===== src/rtl/msk_tof_hpc2_pipe_pkg.sv =====
// Shared constants and index helpers for the masked Toffoli (HPC2) pipeline.
// No timing of its own; pure elaboration-time helpers.
// No flow control; consumed by the interface, lane and top.
package msk_tof_hpc2_pipe_pkg;

    localparam int DEFAULT_SHARES = 2;

    // Fresh random bits needed per lane: one per unordered share pair.
    function automatic int hpc2rnd(input int d);
        return d * (d - 1) / 2;
    endfunction

    // Bit position of r_ij inside a lane's rnd slice; r_ij and r_ji share one bit.
    // The diagonal has no random bit; it maps to 0 so callers may evaluate it harmlessly.
    function automatic int rnd_idx(input int d, input int i, input int j);
        int lo;
        int hi;
        if (i == j) begin
            return 0;
        end
        lo = (i < j) ? i : j;
        hi = (i < j) ? j : i;
        return lo * d - lo * (lo + 1) / 2 + (hi - 1 - lo);
    endfunction

    // Lowest share index other than i; that cross term also carries a_i&b_i and c_i.
    function automatic int first_peer(input int i);
        return (i == 0) ? 1 : 0;
    endfunction

    // Flat bit position of lane k, share s in a W*d sharing bus.
    function automatic int share_bit(input int d, input int k, input int s);
        return k * d + s;
    endfunction

endpackage


===== src/rtl/msk_tof_hpc2_pipe_if.sv =====
// Operand/result bundle of the masked Toffoli pipeline.
// No latency; plain wires between producer and pipeline.
// en is a global advance: en=0 freezes the whole pipeline, there is no per-beat ready.
interface msk_tof_hpc2_pipe_if
    import msk_tof_hpc2_pipe_pkg::*;
#(
    parameter int d = DEFAULT_SHARES,
    parameter int W = 1
);
    localparam int R = hpc2rnd(d);

    logic             en;
    logic             in_valid;
    logic [W*d-1:0]   ina;
    logic [W*d-1:0]   inb;
    logic [W*d-1:0]   inc;
    logic [W*R-1:0]   rnd;
    logic             out_valid;
    logic [W*d-1:0]   out;

    modport master (
        output en, in_valid, ina, inb, inc, rnd,
        input  out_valid, out
    );

    modport slave (
        input  en, in_valid, ina, inb, inc, rnd,
        output out_valid, out
    );

endinterface


===== src/rtl/msk_tof_hpc2_pipe_lane.sv =====
// One lane of the d-share HPC2 Toffoli gadget: out = (a & b) ^ c on shares.
// Latency 2 en=1 edges (input regs + cross-product regs), output XOR tree is combinational.
// en=0 holds every register; no other backpressure.
module msk_tof_hpc2_pipe_lane
    import msk_tof_hpc2_pipe_pkg::*;
#(
    parameter int d = DEFAULT_SHARES
) (
    input  logic                    clk,
    input  logic                    rst,
    input  logic                    en,
    input  logic [d-1:0]            ina,
    input  logic [d-1:0]            inb,
    input  logic [d-1:0]            inc,
    input  logic [hpc2rnd(d)-1:0]   rnd,
    output logic [d-1:0]            out
);
    localparam int R = hpc2rnd(d);

    // Stage-1 registers: aligned copies of a, b, c, rnd plus the refreshed b_j ^ r_ij.
    logic [d-1:0]          a1;
    logic [d-1:0]          b1;
    logic [d-1:0]          c1;
    logic [R-1:0]          r1;
    logic [d-1:0][d-1:0]   v1;

    // Stage-2 registers: per-pair cross terms, kept separate until the output XOR.
    logic [d-1:0][d-1:0]   w2;
    logic [d-1:0][d-1:0]   u2;

    // Stage 1: the b share is masked with r_ij before it ever meets another domain's a.
    always_ff @(posedge clk) begin
        if (rst) begin
            a1 <= '0;
            b1 <= '0;
            c1 <= '0;
            r1 <= '0;
            v1 <= '0;
        end else if (en) begin
            a1 <= ina;
            b1 <= inb;
            c1 <= inc;
            r1 <= rnd;
            for (int i = 0; i < d; i++) begin
                for (int j = 0; j < d; j++) begin
                    if (i == j) begin
                        v1[i][j] <= 1'b0;
                    end else begin
                        v1[i][j] <= inb[j] ^ rnd[rnd_idx(d, i, j)];
                    end
                end
            end
        end
    end

    // Stage 2: a_i&(b_j^r) and ~a_i&r are registered apart so r only cancels after the flops.
    always_ff @(posedge clk) begin
        if (rst) begin
            w2 <= '0;
            u2 <= '0;
        end else if (en) begin
            for (int i = 0; i < d; i++) begin
                for (int j = 0; j < d; j++) begin
                    w2[i][j] <= a1[i] & v1[i][j];
                    if (i == j) begin
                        u2[i][j] <= 1'b0;
                    end else if (j == first_peer(i)) begin
                        u2[i][j] <= (~a1[i] & r1[rnd_idx(d, i, j)])
                                    ^ (a1[i] & b1[i]) ^ c1[i];
                    end else begin
                        u2[i][j] <= ~a1[i] & r1[rnd_idx(d, i, j)];
                    end
                end
            end
        end
    end

    // Output share i: XOR of all registered cross terms of domain i (diagonal entries are 0).
    always_comb begin
        out = '0;
        for (int i = 0; i < d; i++) begin
            for (int j = 0; j < d; j++) begin
                out[i] = out[i] ^ u2[i][j] ^ w2[i][j];
            end
        end
    end

endmodule


===== src/rtl/msk_tof_hpc2_pipe.sv =====
// W-lane masked Toffoli pipeline, out = (a & b) ^ c per lane, PINI HPC2 structure.
// Latency 2 en=1 edges; one operand set per en=1 cycle, back-to-back supported.
// en=0 stalls all stages (data and valid hold). Optional MSKTOF_OUT_GATE_EN zeroes out while !out_valid.
module msk_tof_hpc2_pipe
    import msk_tof_hpc2_pipe_pkg::*;
#(
    parameter int d = DEFAULT_SHARES,
    parameter int W = 1
) (
    input  logic                  clk,
    input  logic                  rst,
    msk_tof_hpc2_pipe_if.slave    bus
);
    localparam int R = hpc2rnd(d);

    logic [1:0]      vp;
    logic [W*d-1:0]  out_raw;

    // Valid shift register tracking which pipeline slots hold accepted operands.
    always_ff @(posedge clk) begin
        if (rst) begin
            vp <= 2'b00;
        end else if (bus.en) begin
            vp <= {vp[0], bus.in_valid};
        end
    end

    // Independent lanes; each sees only its own share slices and rnd slice.
    for (genvar k = 0; k < W; k++) begin : g_lane
        msk_tof_hpc2_pipe_lane #(.d(d)) u_lane (
            .clk (clk),
            .rst (rst),
            .en  (bus.en),
            .ina (bus.ina[share_bit(d, k, 0) +: d]),
            .inb (bus.inb[share_bit(d, k, 0) +: d]),
            .inc (bus.inc[share_bit(d, k, 0) +: d]),
            .rnd (bus.rnd[k*R +: R]),
            .out (out_raw[share_bit(d, k, 0) +: d])
        );
    end

    assign bus.out_valid = vp[1];

`ifdef MSKTOF_OUT_GATE_EN
    // out_valid is public, so masking the shares with it leaks nothing.
    assign bus.out = out_raw & {(W*d){vp[1]}};
`else
    assign bus.out = out_raw;
`endif

endmodule


===== src/flat_wrapper.sv =====
// flat-port wrapper written by rule: the top's interface ports become plain ports
module msk_tof_hpc2_pipe_flat import msk_tof_hpc2_pipe_pkg::*;
#(
    parameter int d = DEFAULT_SHARES,
    parameter int W = 1
)
  (clk, rst, bus_en, bus_in_valid, bus_ina, bus_inb, bus_inc, bus_rnd, bus_out_valid, bus_out);
  msk_tof_hpc2_pipe_if #(.d(d), .W(W)) bus_i ();
  input  logic clk;
  input  logic rst;
  input wire logic [$bits(bus_i.en)-1:0] bus_en;
  input wire logic [$bits(bus_i.in_valid)-1:0] bus_in_valid;
  input wire logic [$bits(bus_i.ina)-1:0] bus_ina;
  input wire logic [$bits(bus_i.inb)-1:0] bus_inb;
  input wire logic [$bits(bus_i.inc)-1:0] bus_inc;
  input wire logic [$bits(bus_i.rnd)-1:0] bus_rnd;
  output wire logic [$bits(bus_i.out_valid)-1:0] bus_out_valid;
  output wire logic [$bits(bus_i.out)-1:0] bus_out;
  assign bus_i.en = bus_en;
  assign bus_i.in_valid = bus_in_valid;
  assign bus_i.ina = bus_ina;
  assign bus_i.inb = bus_inb;
  assign bus_i.inc = bus_inc;
  assign bus_i.rnd = bus_rnd;
  assign bus_out_valid = bus_i.out_valid;
  assign bus_out = bus_i.out;
  msk_tof_hpc2_pipe #(.d(d), .W(W)) u_core (.clk(clk), .rst(rst), .bus(bus_i));
endmodule

===== config.mk =====
export PLATFORM = ihp-sg13g2
export DESIGN_NAME = msk_tof_hpc2_pipe_flat
export DESIGN_NICKNAME = d
export VERILOG_FILES = /design/src/rtl/msk_tof_hpc2_pipe_pkg.sv /design/src/rtl/msk_tof_hpc2_pipe_if.sv /design/src/rtl/msk_tof_hpc2_pipe_lane.sv /design/src/rtl/msk_tof_hpc2_pipe.sv /design/src/flat_wrapper.sv
export SDC_FILE = /design/constraint.sdc
export NUM_CORES = 1
export LEC_CHECK = 0
export ABC_AREA = 1
export ABC_CLOCK_PERIOD_IN_PS = 900
export BUFFER_PORTS_ARGS = -buffer_cell sg13g2_buf_2
export CORE_AREA = 18 18 81 84
export CTS_BUF_LIST = sg13g2_buf_4
export DETAILED_ROUTE_END_ITERATION = 7
export DIE_AREA = 0 0 99 102
export PLACE_DENSITY = 0.64
export SETUP_SLACK_MARGIN = 0.15
export SLEW_MARGIN = 40
export SYNTH_ARGS = -nofsm -noshare
export SYNTH_HDL_FRONTEND = slang
export SYNTH_HIERARCHICAL = 1
export SYNTH_SLANG_ARGS = --single-unit

===== constraint.sdc =====
create_clock -name clk -period 0.9 [get_ports clk]
set_input_delay 0.09 -clock clk [delete_from_list [all_inputs] [get_ports clk]]
set_output_delay 0.09 -clock clk [all_outputs]
set_load 0.01 [all_outputs]

# Word-level counts from Yosys, hierarchy flattened
# Index checks and enable logic that the tools add are counted.
[word_totals] ff_bits=15 in_bits=11 out_inout_bits=3 elab_cells=27
[op_classes] bitwise_logic=16
[ops] cell="bitwise XOR 1 bit" count=8
[ops] cell="bitwise AND 1 bit" count=6
[ops] cell="NOT 1 bit" count=2

# Depth between registers and ports, before layout
# Gate-level depths: netlist of run 1.
[depth] ltp_word=4 mapped_depth=6 depth_no_buf=6

# Cells and area by module
# The synthesis of run 1 kept the hierarchy.
[modules_own_cells] mod="msk_tof_hpc2_pipe_lane" n_inst=1 cells_each=72 area_each_um2=1188.4 seq_area_each_um2=636.9
[modules_own_cells] mod="msk_tof_hpc2_pipe" n_inst=1 cells_each=16 area_each_um2=205.0 seq_area_each_um2=98.0

# Worst setup path before layout of run 1
# No wires, ideal clock.
[synth_timing] kind="register -> register" from="reg u_core.g_lane[0].u_lane.a1[1]" to="reg u_core/g_lane[0].u_lane/u2[2] in the netlist's numbering" setup_ps=123 t_arrival_ps=424 required_ps=777 setup_slack_ps=352 path_stages_with_launch=7 n_path_buf=0 period_less_slack_ps=548 cell_sequence="dfrbpq_1 inv_1 nand2_1 nand2_1 nand2_1 nand2_1 a21oi_1"
[synth_between] elab_chain_len=4 word_cells_on_any_way=5 cone_classes="bitwise (5)"
[synth_rtl] element="start, declared" line="msk_tof_hpc2_pipe_lane.sv:21" rtl="logic [d-1:0] a1;"
[synth_rtl] element="start signal, assigned" line="msk_tof_hpc2_pipe_lane.sv:40" rtl="a1 <= ina;"
[synth_rtl] element="NOT 1 bit" line="msk_tof_hpc2_pipe_lane.sv:68" rtl="u2[i][j] <= (~a1[i] & r1[rnd_idx(d, i, j)])"
[synth_rtl] element="bitwise AND 1 bit" line="msk_tof_hpc2_pipe_lane.sv:68"
[synth_rtl] element="bitwise XOR 1 bit (*) (2 in a row)" line="msk_tof_hpc2_pipe_lane.sv:69" rtl="^ (a1[i] & b1[i]) ^ c1[i];"
[synth_rtl] element="end signal, assigned by index" line="msk_tof_hpc2_pipe_lane.sv:68"
[synth_rtl] element="end signal, assigned by index" line="msk_tof_hpc2_pipe_lane.sv:71" rtl="u2[i][j] <= ~a1[i] & r1[rnd_idx(d, i, j)];"
[synth_rtl] element="end, declared" line="msk_tof_hpc2_pipe_lane.sv:29" rtl="logic [d-1:0][d-1:0] u2;"
# Every way passes the cells marked *; elsewhere a longest branch is shown, timed or not.
# A chain may end at the register's enable or synchronous reset.

# Final worst setup path of run 1
[layout_timing] from="reg u_core/g_lane[0].u_lane/w2[2] in the netlist's numbering" to="out bus_out[1]"
[layout_between] elab_chain_len=1
[layout_rtl] element="start, declared" line="msk_tof_hpc2_pipe_lane.sv:28" rtl="logic [d-1:0][d-1:0] w2;"
[layout_rtl] element="start signal, assigned by index" line="msk_tof_hpc2_pipe_lane.sv:64" rtl="w2[i][j] <= a1[i] & v1[i][j];"
[layout_rtl] element="bitwise XOR 1 bit" line="msk_tof_hpc2_pipe_lane.sv:83" rtl="out[i] = out[i] ^ u2[i][j] ^ w2[i][j];"
[layout_rtl] element="end, declared" line="flat_wrapper.sv:18" rtl="output wire logic [$bits(bus_i.out)-1:0] bus_out;"
# No other way between the ends.

==> results of run 1 <==
## layout by cell type, fill, tap and decap left out
cell type / synthesis / layout
dfrbpq_1: 15 / 15
inv_2: 1 / 1
inv_4: 2 / 2
o21ai_1: 8 / 8
xor2_1: 2 / 2
nand2_2: 1 / 1
buf_1: 0 / 3
nor2_1: 2 / 2
nor2b_1: 4 / 4
buf_2: 0 / 13
nand3_1: 2 / 2
inv_1: 8 / 9
nand2_1: 23 / 23
inv_8: 1 / 1
a21oi_1: 15 / 15
buf_4: 0 / 5
tiehi: 2 / 15
## cells in the mapped netlist
library cell,count,area [um2]
inv_8,1,18.14
nand3_1,2,18.14
buf_8,1,23.59
buf_16,1,45.36
nor2_1,2,14.52
o21ai_1,8,72.58
nand2_1,23,166.9
nor2b_1,4,36.29
tiehi,2,14.52
inv_4,2,21.77
dfrbpq_1,15,734.8
inv_1,8,43.55
a21oi_1,15,136.1
inv_2,1,7.258
xor2_1,2,29.03
nand2_2,1,10.89
## kinds of logic (layout without fill, tap and decap cells)
group                     after synthesis  count (layout)  synth area share [%]
and+or+nand+nor                        32              32                 17.71
xor gates and xnor gates                2               2                 2.083
other                                   2              15                 1.042
AOI/OAI and AO/OA                      23              23                 14.97
DFF                                    15              15                 52.73
buffers and inverters                  14              34                 11.46
## layer usage
metal,vias up,global-route usage [%]
Metal5,-,0
Metal4,0,0
Metal3,6,5.165
Metal2,224,8.745
Metal1,344,-
## cell type report
cell class,instances,area [um2],area share [%]
Tie cell,15,108.9,6.652
Multi-Input combinational cell,57,484.4,29.60
Sequential cell,15,734.8,44.90
Clock buffer,5,72.58,4.435
Timing Repair Buffer,16,139.7,8.537
Clock inverter,1,5.443,0.3326
Inverter,12,90.72,5.543
## worst min-delay path by stage
stage / startpoint / to / slack, ns
after floorplan: rst / u_core/g_lane[0].u_lane/b1[0] / 0.14
after global placement: rst / u_core/g_lane[0].u_lane/r1 / 0.27
after detailed placement: rst / u_core/g_lane[0].u_lane/b1[1] / 0.27
after CTS: rst / u_core/g_lane[0].u_lane/b1[1] / 0.07
after global routing: rst / u_core/g_lane[0].u_lane/b1[0] / 0.08
final: rst / u_core/g_lane[0].u_lane/b1[1] / 0.07
## per-stage QoR
step	setup WS [ns]	total power [mW]	instance area [um2]	instances
final	0.2340	1.447	1637	121
after global routing	0.1686	1.516	1637	121
after CTS	0.2214	1.462	1637	121
after detailed placement	0.2237	1.092	1559	115
after global placement	0.2433	1.089	1559	115
after floorplan	0.3524	1.057	1488	101
## registers in the layout (all words and copies together) (netlist names)
name,cells
u_core/g_lane.u_lane/a1,2
u_core/g_lane.u_lane/b1,2
u_core/g_lane.u_lane/c1,2
u_core/g_lane.u_lane/r1,1
u_core/g_lane.u_lane/u2,2
u_core/g_lane.u_lane/v1,2
u_core/g_lane.u_lane/w2,2
u_core/vp,2
## report_power, final
| group | total (mW) | internal (mW) | switching [mW] |
|---|---|---|---|
| registers | 0.964 | 0.949 | 0.0155 |
| clock network | 0.365 | 0.206 | 0.158 |
| logic | 0.118 | 0.0517 | 0.0659 |
| total | 1.45 | 1.21 | 0.240 |
## worst max-delay path: cells and delay by family, from the launching register on
| kind | cells | cell delay [ns] |
|---|---|---|
| DFF | 1 | 0.20 |
| buffers and inverters | 1 | 0.09 |
| xor gates and xnor gates | 1 | 0.11 |
==> impl_results.md, run 1 <==
- VDD IR max: 0.005565 V
- Utilization after layout: 40.81%
- Tcrit/Tclk final: 74.00%
- Synthesized instance count: 88
- CTS max path bufs: 2
- Setup_tns: 0 ns
- Sequential fraction of the synthesis area: 52.73%
- Uppermost routed layer: Metal4
- CP endpoint: bus_out[1]
- Final WL: 2.039 mm
- Setup crit start: u_core/g_lane[0].u_lane/w2[2]
- Metal3 WL: 830 um
- CTS Hold Bufs: 0
- Wire per inst: 16.85 um
- Slew margin rel.: 93.54%
- DRT Pass-1 Iters: 4
- Row cnt: 17
- DR vias: 574
- CTS sink cnt: 15
- Global-route wire length before repair: 3.499 mm
- Minimum clock period: 0.6660 ns
- Req. time, crit path: 0.81 ns
- Worst r2r path cells: 6
- Clock Latency Late Sink: 0.18 ns
- DR vias/cell: 4.744
- Share of cells above drive strength 1: 19.01%
- PD cells: 884.1 mW/mm2
- Global-route congestion overflow total: 0
- Core area: 0.004010 mm2
- Worst flop-to-flop path startpoint: u_core/g_lane[0].u_lane/a1[0]
- Starting Density: 34.75%
- Crit Path Class: reg -> out
- Postcts setup bufs: 0
- CP Launch Type: flip-flop
- Die area: 0.01010 mm2
- Die H: 102 um
- Area growth from synthesis to layout: 17.45%
- Flop2flop setup slack: 0.28 ns
- TritonCTS clock tree: built
- Post-route ant nets: 0
- Layout fillers: 277
- Metal4 Wirelength: 34 um
- Hold_ws: 0.07229 ns
- Slowest stage cell on the critical path: dfrbpq_1
- RSZ-0062 raised after global routing: false
- Final Skew: 0.003158 ns
- Hold crit path type: in -> reg
- Number of global-route vias before repair: 614
- Max-fanout violation count: 0
- Distinct cell type count of the synthesized netlist: 16
- Worst-margin pin slew: 0.1621 ns
- Worst path cell trace: xor2_1 -> buf_2
- Largest net degree at the start of global routing: 9
- Drt initial violations: 56
- CP endpoint kind: primary output
- R2R Path End: u_core/g_lane[0].u_lane/u2[1]
- Final hold vios: 0
- Max incr delay on CP: 0.20 ns
- Max Fclk: 1501 MHz
- Gr usage total: 3.390%
- Nets@finish: 133
- Max-cap violations: 0
- Metal2 WL: 1.174 mm
- HPWL after DPL: 1.622 mm
- Ports: 14
- CTS Buf Count: 5
- Gpl congestion: 0.4709
- Number of tapcells: 0
- Post-CTS sizing: 0
- Leak pwr: 150.9 nW
- Worst-path fanout max: 2
- IO Port Bufs: 13
- Initial antenna violation count: 0
- Die Width: 99 um
- Setup-failing EPs final: 0
- Ys Warns: 5
- # DRC: 0
- N_diodes: 0
- H-tree depth: 2
- CTS clk-pin slew, worst paths: 0.04 ns
- Avg Cell Area, Syn: 15.83 um2
- Hold path depth: 2
- Max-slew violations: 0
- Clk root buf: buf_4
- Arrival time worst endpoint: 0.58 ns
- Post-Syn Area: 0.001393 mm2
- Synth Register Bits: 15
- Status: complete, no violations
(Power assumes the default switching activity.)
==> run 2: changes to the inputs <==
--- a/config.mk
+++ b/config.mk
@@ -6,7 +6,7 @@
 export NUM_CORES = 1
 export LEC_CHECK = 0
 export ABC_AREA = 1
-export ABC_CLOCK_PERIOD_IN_PS = 900
+export ABC_CLOCK_PERIOD_IN_PS = 800
 export BUFFER_PORTS_ARGS = -buffer_cell sg13g2_buf_2
 export CORE_AREA = 18 18 81 84
 export CTS_BUF_LIST = sg13g2_buf_4
==> constraint.sdc (replaced) <==
create_clock -name clk -period 0.8 [get_ports clk]
set_input_delay 0.08 -clock clk [delete_from_list [all_inputs] [get_ports clk]]
set_output_delay 0.08 -clock clk [all_outputs]
set_load 0.01 [all_outputs]
==> run 2 against run 1 <==
Against the previous run:
- critical path depth did not move
- largest power group unchanged
- global-route usage fell by 0.13 points
- clock-buffer cell count did not move
- critical path type unchanged
- largest cell class unchanged
- combinational power rose by 28%
- first-iteration DRC count fell by 30%
- die area did not move
- clock skew barely moved
- setup slack got worse by 0.064 ns
- non-clock buffer count rose by 6
- final cell count rose by 5.0%
==> impl_results.md, run 2 (synthesis results as in run 1) <==
- Row cnt: 17
- CTS max path bufs: 2
- Area growth from synthesis to layout: 23.57%
- Final instance area: 0.001722 mm2
- Largest net degree at the start of global routing: 9
- Placed cell count: 115
- Max-fanout violation count: 0
- Placed cell area: 0.001560 mm2
- Global-route wire length before repair: 3.391 mm
- Post-route ant nets: 0
- Drt initial violations: 39
- Cell family with most CP delay: flip-flops
- Wire per inst: 16.42 um
- CTS clk-pin slew, worst paths: 0.03 ns
- Die Width: 99 um
- Final WL: 2.085 mm
- CP endpoint kind: primary output
- CP Launch Type: flip-flop
- VDD IR max: 0.006226 V
- Die H: 102 um
- Fin worst setup slack: 0.1696 ns
- HPWL after DPL: 1.647 mm
- DRT Pass-1 Iters: 3
- Leak pwr: 148.4 nW
- # DRC: 0
- Final Skew: 0.003640 ns
- Slowest stage cell on the critical path: dfrbpq_2
- IO Port Bufs: 13
- Max-cap violations: 0
- Pre-CTS setup slack: 0.1312 ns
- Worst path cell trace: xor2_1 -> buf_2
- Core area: 0.004010 mm2
- Non-filler instance count after layout: 127
- Number of tapcells: 0
- Clk root buf: buf_4
- RSZ-0062 raised after global routing: true
- Tcrit/Tclk final: 78.80%
- Starting Density: 34.75%
- Share of cells above drive strength 1: 29.13%
- Status: complete, no violations
- Worst path buffer plus inverter count: 1
- Commonest non-fill, non-tap cell in the layout: nand2_1
- Max-slew violations: 0
- TritonCTS clock tree: built
- Most frequent cells in the layout: 18 x nand2_1, 15 x tiehi, 14 x buf_2
- Worst-path fanout max: 2
- Max incr delay on CP: 0.19 ns
- H-tree depth: 2
- Req. time, crit path: 0.72 ns
- Ports: 14
- Max Fclk: 1586 MHz
- CTS Buf Count: 5
- CTS sink cnt: 15
- Final hold vios: 0
- Arrival time worst endpoint: 0.55 ns
- DR vias: 600
- Layout fillers: 261
- DR vias/cell: 4.724
- Clock Latency Late Sink: 0.18 ns
- Setup-failing EPs final: 0
- Number of global-route vias before repair: 588
- Gpl congestion: 0.4706
- Global-route congestion overflow total: 0
- Nets@finish: 139
- PD cells: 953.7 mW/mm2
- Crit Path Class: reg -> out
- Tot Pwr: 1.642 mW
- Worst-margin pin slew: 0.1615 ns
- Setup_tns: 0 ns
- Gr usage total: 3.264%
- Minimum clock period: 0.6304 ns
- N_diodes: 0
- Slew margin rel.: 93.56%
- Die area: 0.01010 mm2
- Hold crit path type: in -> reg
- Initial antenna violation count: 0
-- run 2: cell count changes in the layout (fill, tap and decap cells not counted), sizes merged --
cell,before,now
buf,21,27
-- run 2: repair_timing --
action | CTS | global route
gates resized for setup | 4 | 9
setup buffers | 0 | 6
hold buffers | 0 | 0
pin swaps | 0 | 2
cloned | 0 | 0
endpoints found under the setup margin | 2 | 4
-- run 2: report_power, final --
group	switching (mW)	internal [mW]
logic	0.0838	0.0672
registers	0.0170	1.07
clock network	0.168	0.232
-- run 2: worst paths after layout --
kind                              endpoint  slack, ns                          start  cells past startpoint
max reg2reg  u_core/g_lane[0].u_lane/u2[2]       0.19  u_core/g_lane[0].u_lane/a1[1]                      6
max                             bus_out[1]       0.17  u_core/g_lane[0].u_lane/u2[2]                      2
min             u_core/g_lane[0].u_lane/r1       0.07                            rst                      2
min reg2reg  u_core/g_lane[0].u_lane/b1[0]       0.31  u_core/g_lane[0].u_lane/b1[0]                      2
-- run 2: metrics by stage --
step	hold slack [ns]	util (%)
6_report	0.06542	42.94
2_1_floorplan	0.1327	-
3_5_place_dp	0.2556	38.91
4_1_cts	0.06410	41.04
5_1_grt	0.06463	42.94
3_3_place_gp	0.2547	38.91
-- run 2: layout make-up --
class,instances,area (um2),share of cell area [%]
flip-flops and latches,15,745.7,43.31
multi-input cells,57,513.5,29.82
repair buffers,22,185.1,10.75
clock inverters,1,5.443,0.3161
clock buffers,5,72.58,4.215
tie cells,15,108.9,6.322
inverters,12,90.72,5.269
-- run 2: routing by layer --
metal / routed length, um / track usage [%] / vias up
Metal1: - / - / 353
Metal2: 1240 / 8.416 / 245
Metal3: 842 / 4.980 / 2
Metal4: 2 / 0 / 0
Metal5: 0 / 0 / -
-- run 2: worst register-to-register path: stages (launching register included) --
cell and delay [ns]:
dfrbpq_2 0.19, inv_1 0.04, nand2_1 0.05, nand2_1 0.05, nand2_1 0.04, nand2_2 0.05, a21oi_2 0.05
